## src/rtl/freq_meter_pkg.sv

```systemverilog
// Shared definitions for the frequency meter: sequencer states, the measurement
// mode encoding and the default timing constants for a 50 MHz system clock.
package freq_meter_pkg;

    typedef enum logic [2:0] {
        ST_IDLE,
        ST_CLEAR,
        ST_ARM,
        ST_GATE,
        ST_SETTLE,
        ST_DECIDE,
        ST_STORE,
        ST_HOLD
    } state_t;

    localparam logic MODE_COUNT  = 1'b0;
    localparam logic MODE_PERIOD = 1'b1;

    localparam int DEF_GATE_CYC    = 50_000_000;
    localparam int DEF_TIMEOUT_CYC = 100_000_000;
    localparam int DEF_SETTLE_CYC  = 4;
    localparam int DEF_HOLD_CYC    = 25_000_000;
    localparam int DEF_N_LOW       = 1000;

    function automatic int max3(input int a, input int b, input int c);
        int m;
        m = (a > b) ? a : b;
        return (m > c) ? m : c;
    endfunction

endpackage

```

## src/rtl/sync_edge_det.sv

```systemverilog
// Two-flop synchroniser for an asynchronous input followed by a rising-edge
// detector; rise is a registered one-cycle pulse, rise_next announces it a cycle early.
module sync_edge_det (
    input  logic clk,
    input  logic rst_n,
    input  logic din,
    output logic rise,
    output logic rise_next
);

    logic meta;
    logic sync;
    logic sync_d;

    always_ff @(posedge clk or negedge rst_n) begin
        if (!rst_n) begin
            meta   <= 1'b0;
            sync   <= 1'b0;
            sync_d <= 1'b0;
            rise   <= 1'b0;
        end else begin
            meta   <= din;
            sync   <= meta;
            sync_d <= sync;
            rise   <= sync & ~sync_d;
        end
    end

    // The value rise will carry on the next cycle; lets a registered consumer act on that cycle.
    assign rise_next = sync & ~sync_d;

endmodule

```

## src/rtl/freq_meas_ctrl.sv

```systemverilog
// Measurement sequencer for the frequency meter: counter clear, gate window, store
// strobe, auto-ranging between direct count and period measurement, range flags.
module freq_meas_ctrl
    import freq_meter_pkg::*;
#(
    parameter int GATE_CYC    = DEF_GATE_CYC,
    parameter int TIMEOUT_CYC = DEF_TIMEOUT_CYC,
    parameter int SETTLE_CYC  = DEF_SETTLE_CYC,
    parameter int HOLD_CYC    = DEF_HOLD_CYC,
    parameter int N_LOW       = DEF_N_LOW
) (
    input  logic        CLK_50,
    input  logic        nRST,
    input  logic        run,
    input  logic        sig_in,
    input  logic        OF,
    input  logic [3:0]  LatchBCD3,
    input  logic [3:0]  LatchBCD2,
    input  logic [15:0] N,
    output logic        Clr,
    output logic        Gate,
    output logic        Store,
    output logic        measure_mode,
    output logic        over_range,
    output logic        under_range,
    output logic        busy
);

    localparam int CNT_W = $clog2(max3(GATE_CYC, SETTLE_CYC, HOLD_CYC) + 1);
    localparam int TMO_W = $clog2(TIMEOUT_CYC + 1);

    localparam logic [CNT_W-1:0] GATE_LAST   = CNT_W'(GATE_CYC - 1);
    localparam logic [CNT_W-1:0] SETTLE_LAST = CNT_W'(SETTLE_CYC - 1);
    localparam logic [CNT_W-1:0] HOLD_LAST   = CNT_W'(HOLD_CYC - 1);
    localparam logic [TMO_W-1:0] TMO_LAST    = TMO_W'(TIMEOUT_CYC - 1);
    localparam logic [15:0]      N_LOW_V     = 16'(N_LOW);

    state_t           state;
    logic [CNT_W-1:0] cnt;
    logic [TMO_W-1:0] tcnt;
    logic             range_used;
    logic             over_hit;
    logic             under_hit;
    logic             sig_rise;
    logic             sig_rise_next;
    logic             tmo_hit;
    logic             range_req;

    sync_edge_det u_sig_sync (
        .clk       (CLK_50),
        .rst_n     (nRST),
        .din       (sig_in),
        .rise      (sig_rise),
        .rise_next (sig_rise_next)
    );

    assign tmo_hit = (tcnt == TMO_LAST);

    // A range change is allowed once per HOLD-to-HOLD cycle; a second request simply stores.
    assign range_req = !range_used && !OF &&
                       ((measure_mode == MODE_COUNT) ? (LatchBCD3 == 4'd0 && LatchBCD2 == 4'd0)
                                                     : (N < N_LOW_V));

    always_ff @(posedge CLK_50 or negedge nRST) begin
        if (!nRST) begin
            state        <= ST_IDLE;
            cnt          <= '0;
            tcnt         <= '0;
            range_used   <= 1'b0;
            over_hit     <= 1'b0;
            under_hit    <= 1'b0;
            Clr          <= 1'b0;
            Gate         <= 1'b0;
            Store        <= 1'b0;
            measure_mode <= MODE_COUNT;
            over_range   <= 1'b0;
            under_range  <= 1'b0;
            busy         <= 1'b0;
        end else begin
            Clr   <= 1'b0;
            Store <= 1'b0;
            case (state)
                ST_IDLE: begin
                    if (run) begin
                        state <= ST_CLEAR;
                        Clr   <= 1'b1;
                        busy  <= 1'b1;
                    end
                end
                ST_CLEAR: begin
                    cnt  <= '0;
                    tcnt <= '0;
                    if (measure_mode == MODE_COUNT) begin
                        state <= ST_GATE;
                        Gate  <= 1'b1;
                    end else begin
                        state <= ST_ARM;
                    end
                end
                ST_ARM: begin
                    if (tmo_hit) begin
                        state       <= ST_STORE;
                        Store       <= 1'b1;
                        under_range <= 1'b1;
                        under_hit   <= 1'b1;
                    end else begin
                        tcnt <= tcnt + 1'b1;
                        if (sig_rise) begin
                            state <= ST_GATE;
                            Gate  <= 1'b1;
                        end
                    end
                end
                ST_GATE: begin
                    if (measure_mode == MODE_COUNT) begin
                        if (cnt == GATE_LAST) begin
                            state <= ST_SETTLE;
                            Gate  <= 1'b0;
                            cnt   <= '0;
                        end else begin
                            cnt <= cnt + 1'b1;
                        end
                    end else if (tmo_hit) begin
                        state       <= ST_STORE;
                        Gate        <= 1'b0;
                        Store       <= 1'b1;
                        under_range <= 1'b1;
                        under_hit   <= 1'b1;
                    end else begin
                        tcnt <= tcnt + 1'b1;
                        // Closing on rise_next keeps Gate already low in the closing sig_rise cycle.
                        if (sig_rise_next) begin
                            state <= ST_SETTLE;
                            Gate  <= 1'b0;
                            cnt   <= '0;
                        end
                    end
                end
                ST_SETTLE: begin
                    if (cnt == SETTLE_LAST) begin
                        state <= ST_DECIDE;
                    end else begin
                        cnt <= cnt + 1'b1;
                    end
                end
                ST_DECIDE: begin
                    if (range_req) begin
                        state        <= ST_CLEAR;
                        Clr          <= 1'b1;
                        measure_mode <= ~measure_mode;
                        range_used   <= 1'b1;
                    end else begin
                        state <= ST_STORE;
                        Store <= 1'b1;
                        if (OF && measure_mode == MODE_COUNT) begin
                            over_range <= 1'b1;
                            over_hit   <= 1'b1;
                        end
                        if (OF && measure_mode == MODE_PERIOD) begin
                            under_range <= 1'b1;
                            under_hit   <= 1'b1;
                        end
                    end
                end
                ST_STORE: begin
                    // Flags from an earlier result stay visible through this Store, then drop.
                    over_range  <= over_hit;
                    under_range <= under_hit;
                    over_hit    <= 1'b0;
                    under_hit   <= 1'b0;
                    range_used  <= 1'b0;
                    cnt         <= '0;
                    state       <= ST_HOLD;
                end
                ST_HOLD: begin
                    if (cnt == HOLD_LAST) begin
                        if (run) begin
                            state <= ST_CLEAR;
                            Clr   <= 1'b1;
                        end else begin
                            state <= ST_IDLE;
                            busy  <= 1'b0;
                        end
                    end else begin
                        cnt <= cnt + 1'b1;
                    end
                end
                default: begin
                    state <= ST_IDLE;
                    busy  <= 1'b0;
                    Gate  <= 1'b0;
                end
            endcase
        end
    end

endmodule

```

## config.mk

```make
export PLATFORM = asap7
export DESIGN_NAME = freq_meas_ctrl
export DESIGN_NICKNAME = d
export VERILOG_FILES = /design/src/rtl/freq_meter_pkg.sv /design/src/rtl/sync_edge_det.sv /design/src/rtl/freq_meas_ctrl.sv
export SDC_FILE = /design/constraint.sdc
export NUM_CORES = 1
export LEC_CHECK = 0
export ABC_CLOCK_PERIOD_IN_PS = 840
export BUFFER_PORTS_ARGS = -buffer_cell BUFx2_ASAP7_75t_R
export CAP_MARGIN = 25
export CORE_ASPECT_RATIO = 0.7
export CORE_MARGIN = 0.75
export CORE_UTILIZATION = 50
export CORNER = TC
export DETAILED_ROUTE_END_ITERATION = 16
export PLACE_DENSITY = 0.7
export SETUP_SLACK_MARGIN = 40.0
export SLEW_MARGIN = 20
export SYNTH_ARGS = -nofsm -noshare
export SYNTH_HDL_FRONTEND = slang
export SYNTH_SLANG_ARGS = --single-unit
```

## constraint.sdc

```tcl
# times in ps, capacitances in fF
create_clock -name CLK_50 -period 840 [get_ports CLK_50]
set_input_delay 210 -clock CLK_50 [delete_from_list [all_inputs] [get_ports CLK_50]]
set_output_delay 210 -clock CLK_50 [all_outputs]
set_load 5 [all_outputs]
```

# Yosys cells after proc, flatten, opt, wreduce, memory -nomap -nowiden
# Cells that the tools add are included.
# word_totals
regBits,70
wordCells,136
# op_classes
n_addsub,2
n_lt_le_gt_ge,1
n_eq_ne,30
n_mux,58
n_bitwise,3
reduce_logical,25
# ops
cell,n
$mux W26,6
$pmux W26 S4,1
$pmux W27 S3,1
$mux W27,2
$mux W3,10
$mux W1,28
$add A27 B1 Y27 const B,1
$eq A27 B27 Y1 const B,1
$add A26 B1 Y26 const B,1
$eq A26 B2 Y1 const B,1
$eq A26 B25 Y1 const B,1
$eq A26 B26 Y1 const B,1
$ne A2 B2 Y1 const B,13
$pmux W3 S8,1
$lt A16 B10 Y1 const B,1
$eq A3 B3 Y1 const B,4
$reduce_and A6 Y1,2
$ne A3 B3 Y1 const B,3
$pmux W1 S3,3
$logic_not A4 Y1,2
$pmux W1 S2,4
$pmux W1 S4,2
$reduce_and A4 Y1,2
$reduce_bool A4 Y1,2
16 further kinds,26

# Depth between registers and ports, before layout
# Gate-level depths: netlist (run 1).
# depth
word_depth,6
mapped_depth,10

# Modules after synthesis
# Synthesis (run 1) repeated with hierarchy kept, for this count alone.
# hier_totals
cells_unflattened,483
area_unflattened_um2,66.981
# by_module_without_submodules
module,n_inst,cells_per_inst,area_per_inst_um2
freq_meas_ctrl,1,474,65.100
sync_edge_det,1,9,1.881

# Worst setup path after synthesis (run 1)
# Ideal clock, no wire load.
# synth_path
kind,input to register
from,input LatchBCD3[2]
to,register measure_mode
setup_time_ps,19.1
t_arrival_ps,407.6
required_time_ps,820.9
slack_ps,413.3
cell_stages,7
n_path_buf,0
path_cell_list,OR4x1 -> OR3x1 -> OR4x1 -> AO21x1 -> INVx1 -> NAND2x1 -> XNOR2x2
# synth_via
elab_chain_len,5
# synth_lines
element,line,source
"start, declared",freq_meas_ctrl.sv:17,"input logic [3:0] LatchBCD3,"
$logic_not A4 Y1,freq_meas_ctrl.sv:61,((measure_mode == MODE_COUNT) ? (LatchBCD3 == 4'd0 && LatchBCD2 == 4'd0)
$logic_and A1 B1 Y1,freq_meas_ctrl.sv:61,
$mux W1,freq_meas_ctrl.sv:61,
$logic_and A1 B1 Y1,freq_meas_ctrl.sv:60,assign range_req = !range_used && !OF &&
$reduce_and A2 Y1 (no source line),n/a,
"end signal, assigned",freq_meas_ctrl.sv:150,measure_mode <= ~measure_mode;
"end, declared",freq_meas_ctrl.sv:23,"output logic measure_mode,"
# Every way passes these cells.
# A chain may end at the register's enable or synchronous reset.

# Worst setup path in the final report (run 1)
# layout_path
from,register state[2]
to,register cnt[17]
# layout_via
elab_chain_len,4
elab_cells_between_ends,13
cone_classes,9 x eq/ne; 1 x mux; 3 x reduce/logical
# layout_lines
element,line,source
"start, declared",freq_meas_ctrl.sv:38,state_t state;
"start signal, assigned",freq_meas_ctrl.sv:66,state <= ST_IDLE;
"start signal, assigned",freq_meas_ctrl.sv:85,state <= ST_CLEAR;
"start signal, assigned",freq_meas_ctrl.sv:94,state <= ST_GATE;
$eq A3 B1 Y1 / $eq A3 B3 Y1 (equally long branches),freq_meas_ctrl.sv:82,case (state)
$reduce_or A2 Y1 (no source line),n/a,
$reduce_bool A4 Y1 (no source line),n/a,
$reduce_and A5 Y1 (no source line),n/a,
"end signal, assigned",freq_meas_ctrl.sv:121,cnt <= cnt + 1'b1;
"end signal, assigned",freq_meas_ctrl.sv:143,cnt <= cnt + 1'b1;
"end signal, assigned",freq_meas_ctrl.sv:185,cnt <= cnt + 1'b1;
"end, declared",freq_meas_ctrl.sv:39,logic [CNT_W-1:0] cnt;
# Parallel ways exist; a longest one is shown, timed or not.

==> metrics, run 1 <==
status=finished clean; # DRC=0; syn avg cell area=0.1397 um2; Detail Placement HPWL=815.9 um; DRT Wirelength=1166 um; Inserted Diodes=0; hold buffers post-CTS=0; WP data required=899 ps; Worst setup SP type=flip-flop; TNS Setup=0 ps; Crit Path Max Fanout=24; root buf cell=BUFx4; clk sinks=70; slew of the pin with the lowest slew margin=193.3 ps; wire length on M4=123 um; min-delay worst type=reg2reg; vias in the first global route=3935; worst IR drop on VDD=0.7851 mV; crit path time final=585.2 ps; clock tree buffer depth=2; Cell Pwr Density=1875 mW/mm2; PnR worst setup slack=254.8 ps; pre-CTS WS=265.2 ps; Max Cap Viol=0; Die Y=10.78 um; number of synthesized register bits=70; number of fill cells=617; clock skew=5.272 ps; IO Pins=36; crit path capture type=flip-flop; initial core utilization=0.5062; DRT iter0 DRCs=114; dpl cell area=66.92 um2; final slew viol count=0; cts bufs inserted=9; max frequency=1.709 GHz; core area=121.5 um2; Antenna Nets Post-Route=0; Die Wd=14.75 um; Max Used Layer=M5; Largest Register=tcnt; Hold Violations, Final=0; Syn Std Cell Area=61.48 um2; CP Class=reg2reg; share of cells above drive strength 1=0.2360; post-route clock period utilization=0.6967; DR pass1 iterations=3; commonest cells after routing, fill and taps aside=DFFASRHQNx1, TIEHIx1, INVx1, OAI21x1, AO21x1; PostCTS Resize Cnt=0; htree depth=3; fin nets=558; num rows=34; register area=26.54 um2; Worst R2R Path Depth=8; routed vias=4574; post-route cell area=69.08 um2; Min Hold Slack=46.05 ps; critical path arrival=644 ps; Layout area overhead=12.35%; Top Registers=tcnt: 27 flops, cnt: 26 flops, state: 3 flops; post-CTS setup repair buffer count=0; IO buf count=32; Mapped Cells=440; global placement routability congestion=0.5623; Rel. slew slack=0.3958; area of the multi-input gates=31.17 um2; DR WL M3=529 um; P_leak=55.92 nW; YS warnings=1; RSZ-0062 raised after global routing=no; WL per Instance=1.937 um; sequential share of the synthesized area=0.4316; die area=159.0 um2; CTS tree=built; pin count of the biggest net entering global routing=71; via/cell ratio=7.598; hold depth=1; Largest register FFs=27; All-Layer GR Usage=0.09404; clock latency on the worst-skew pair=65 ps; total congestion overflow=0; first-pass GRT wire length=1901 um; Netlist cell types=32; M2 wire length=486 um; clk slew on worst S/H paths=24 ps; final setup violation count=0
-- cell families after synthesis --
kind of cell              share of synthesized area
and+or+nand+nor                              0.2616
AOI/OAI and AO/OA                            0.2298
DFF                                          0.4316
buffers and inverters                       0.06071
xor gates and xnor gates                    0.01565
other                                     0.0007114
-- cell type report --
class,instances,share of cell area
clock buffers,9,0.01330
multi-input cells,304,0.4512
tie cells,70,0.04432
clock inverters,7,0.008653
flip-flops and latches,70,0.3841
repair buffers,36,0.04559
inverters,38,0.02406
well taps,68,0.02870
-- worst max-delay path, stage by stage (launching register included) --
cell,delay (ps)
DFFASRHQNx1,121
INVx1,67
AND3x1,64
NOR2x1,27
AO21x1,84
NAND2x1,106
BUFx3,58
NOR3x1,22
AO21x1,24
-- cells in the mapped netlist --
cell type     n  area (um2)
OAI21x1      35       4.082
BUFx3         2      0.1750
AND4x1       15       1.531
BUFx2        24       1.750
OA21x2       29       2.960
AND2x2       16       1.400
NAND2x1      20       1.750
AO32x1        4      0.4666
NAND3x1       1      0.1604
NOR2x1       17       1.487
AND5x1        3      0.3499
OR5x1         6      0.6998
AOI22x1       1      0.1458
OR4x2         1      0.1166
OR2x2        14       1.225
TIEHIx1       1     0.04374
AOI221x1      3      0.6124
BUFx6f        1      0.1458
AO21x1       34       2.974
OAI22x1       4      0.5832
OA211x2       8      0.9331
DFFASRHQNx1  70       26.54
AND3x1       17       1.487
OR3x1        30       2.624
AO221x1       1      0.1458
INVx1        38       1.662
XOR2x2        4      0.6415
AOI211x1      1      0.1750
NOR3x1        5      0.8019
AOI21x1       9       1.050
OR4x1        24       2.449
XNOR2x2       2      0.3208
-- power by group --
| part | internal, W | total [W] | switching (W) | leakage [nW] |
|---|---|---|---|---|
| logic | 0.00000280 | 0.00000809 | 0.00000525 | 43.5 |
| clock network | 0.0000234 | 0.0000627 | 0.0000393 | 1.76 |
| registers | 0.0000586 | 0.0000587 | 0.0000000925 | 10.6 |
| total | 0.0000848 | 0.000130 | 0.0000447 | 55.9 |
-- routing by layer --
| metal | up-vias | GRT usage |
|---|---|---|
| M1 | 1684 | - |
| M2 | 2560 | 0.2483 |
| M3 | 292 | 0.1686 |
| M4 | 38 | 0.02510 |
| M5 | 0 | 0.02080 |
| M6 | 0 | 0 |
| M7 | - | 0 |
-- stage by stage --
step,cells,util,total power (W)
after floorplan,509,-,0.00006366
after detailed placement,584,0.5510,0.00006779
after CTS,600,0.5635,0.0001293
after global placement,584,0.5510,0.00006775
after global routing,602,0.5688,0.0001341
final,602,0.5688,0.0001295
-- final timing paths --
kind | slack [ps] | to | startpoint
worst max-delay path | 255 | cnt[17]$_DFFE_PN0P_ | state[2]$_DFFE_PN0P_
worst max register to register | 255 | cnt[17]$_DFFE_PN0P_ | state[2]$_DFFE_PN0P_
max in group asynchronous | 618 | tcnt[9]$_DFFE_PN0P_ | nRST
min in group asynchronous | 154 | measure_mode$_DFFE_PN0P_ | nRST
worst min-delay path | 46 | u_sig_sync.sync$_DFF_PN0_ | u_sig_sync.meta$_DFF_PN0_
worst min register to register | 46 | u_sig_sync.sync$_DFF_PN0_ | u_sig_sync.meta$_DFF_PN0_
Note: power is estimated with default switching activity, not from simulation.
==> run 2, diff against run 1 <==
- ABC_CLOCK_PERIOD_IN_PS: 840 -> 496
- PLACE_DENSITY: 0.7 -> 0.73
- clock period: 840 -> 496 ps (I/O delays scaled with it)
==> run 2 against run 1 <==
  * Clock-buffer cell count up 4
  * First-iteration DRC count rose by 25%
  * Register-to-register slack got worse by 200 ps
  * Clock skew fell by 0.36 ps
  * Combinational power rose by 53%
  * Critical path type unchanged
  * Critical endpoint is now cnt[10]$_DFFE_PN0P_
==> metrics, run 2 (synthesis results as in run 1) <==
M2 wire length=477 um; flop-to-flop setup slack=59 ps; clock share of power=0.535; WL per Instance=1.952 um; clock skew=4.908 ps; critical path startpoint=cnt[0]$_DFFE_PN0P_; DRT iter0 DRCs=142; Detail Placement HPWL=849.1 um; RSZ-0062 raised after global routing=no; DR WL M3=552 um; Pint=0.0001688 W; reg2reg start=cnt[0]$_DFFE_PN0P_; sequential power share=0.414; total congestion overflow=0; worst IR drop on VDD=1.703 mV; Worst setup endpoint=cnt[10]$_DFFE_PN0P_; crit path capture type=flip-flop; Crit Path Max Fanout=13; Gate power share=0.052; htree depth=3; cts bufs inserted=9; final setup violation count=0; DR pass1 iterations=4; Max Cap Viol=0; Antenna Nets Post-Route=0; Layout area overhead=12.97%; max frequency=2.290 GHz; reg2reg end=cnt[10]$_DFFE_PN0P_; WP data required=551 ps; clock latency on the worst-skew pair=64 ps; crit path time final=436.6 ps; dpl cell area=67.51 um2; post-route clock period utilization=0.8803; slew of the pin with the lowest slew margin=193.0 ps; DRT Wirelength=1183 um; switching share of power=0.2985; die area=159.0 um2; Die Wd=14.75 um; critical path arrival=492 ps; P_leak=56.95 nW; fin nets=562; Inserted Diodes=0; clk slew on worst S/H paths=25 ps; min-delay worst type=reg2reg; pin count of the biggest net entering global routing=42; Rel. slew slack=0.3969; hold buffers post-CTS=0; IO Pins=36; post-route cell area=69.46 um2; vias in the first global route=4063; global placement routability congestion=0.5584; root buf cell=BUFx4; first-pass GRT wire length=1913 um; wire length on M4=129 um; sw power=0.00007184 W; clk sinks=70; Die Y=10.78 um; TNS Setup=0 ps; Top Registers=tcnt: 27 flops, cnt: 26 flops, state: 3 flops; Worst R2R Path Depth=8; share of cells above drive strength 1=0.2416; Worst setup SP type=flip-flop; Hold Violations, Final=0; commonest cells after routing, fill and taps aside=DFFASRHQNx1, TIEHIx1, INVx1, OAI21x1, AO21x1; clock tree buffer depth=2; # DRC=0; core area=121.5 um2; Largest Register=tcnt; num rows=34; routed vias=4565; CTS tree=built; All-Layer GR Usage=0.09372; via/cell ratio=7.533; initial core utilization=0.5062; PostCTS Resize Cnt=0; CP Class=reg2reg; status=finished clean; final slew viol count=0; IO buf count=32; post-CTS setup repair buffer count=0; Largest register FFs=27; Cell Pwr Density=3465 mW/mm2
run 2: final cells by class:
cell class / count / area (um2)
timing repair buffer: 40 / 3.091
tap: 68 / 1.983
clock inverter: 3 / 0.2770
sequential: 70 / 26.54
multi-input combinational: 304 / 31.17
clock buffer: 13 / 1.677
tie: 70 / 3.062
inverter: 38 / 1.662
fill: 654 / 51.99
run 2: how the worst min path moves through the flow:
stage                                    from                   endpoint  slack, ps  depth (start not counted)
finish              u_sig_sync.meta$_DFF_PN0_  u_sig_sync.sync$_DFF_PN0_         47                          1
global placement    u_sig_sync.meta$_DFF_PN0_  u_sig_sync.sync$_DFF_PN0_         47                          1
floorplan           u_sig_sync.meta$_DFF_PN0_  u_sig_sync.sync$_DFF_PN0_         47                          1
global route        u_sig_sync.meta$_DFF_PN0_  u_sig_sync.sync$_DFF_PN0_         48                          1
detailed placement  u_sig_sync.meta$_DFF_PN0_  u_sig_sync.sync$_DFF_PN0_         48                          1
CTS                 u_sig_sync.meta$_DFF_PN0_  u_sig_sync.sync$_DFF_PN0_         47                          1
run 2: critical path, stage by stage, from the launching register on:
cell and delay (ps):
DFFASRHQNx1 90, OR5x1 70, OR3x1 48, OR5x1 53, AO21x1 28, NAND2x1 56
BUFx6f 44, OR3x1 24, OAI21x1 11
run 2: power groups by stage:
| stage | Combinational, W | Sequential [W] | Clock [W] |
|---|---|---|---|
| after floorplan | 0.00000496 | 0.000103 | 0 |
| after global placement | 0.0000122 | 0.000103 | 0 |
| after detailed placement | 0.0000123 | 0.000103 | 0 |
| after CTS | 0.0000123 | 0.0000996 | 0.000130 |
| after global routing | 0.0000134 | 0.0000995 | 0.000135 |
| final | 0.0000124 | 0.0000996 | 0.000129 |
run 2: stage by stage:
step / setup WS, ps / hold WS [ps] / instances / power [W] / util
final: 59.38 / 46.90 / 606 / 0.0002407 / 0.5719
after floorplan: 112.5 / 46.63 / 509 / 0.0001078 / -
after global routing: 47.12 / 48.47 / 606 / 0.0002481 / 0.5719
after detailed placement: 71.77 / 47.91 / 590 / 0.0001152 / 0.5558
after CTS: 63.86 / 47.25 / 606 / 0.0002416 / 0.5719
after global placement: 73.14 / 47.30 / 590 / 0.0001150 / 0.5558
run 2: routing by layer:
layer / part of all wire / GRT usage / vias up
M1: - / - / 1692
M2: 0.40 / 0.2416 / 2540
M3: 0.47 / 0.1747 / 300
M4: 0.11 / 0.02763 / 33
M5: 0.019 / 0.01615 / 0
M6: 0 / 0 / 0
M7: 0 / 0 / -
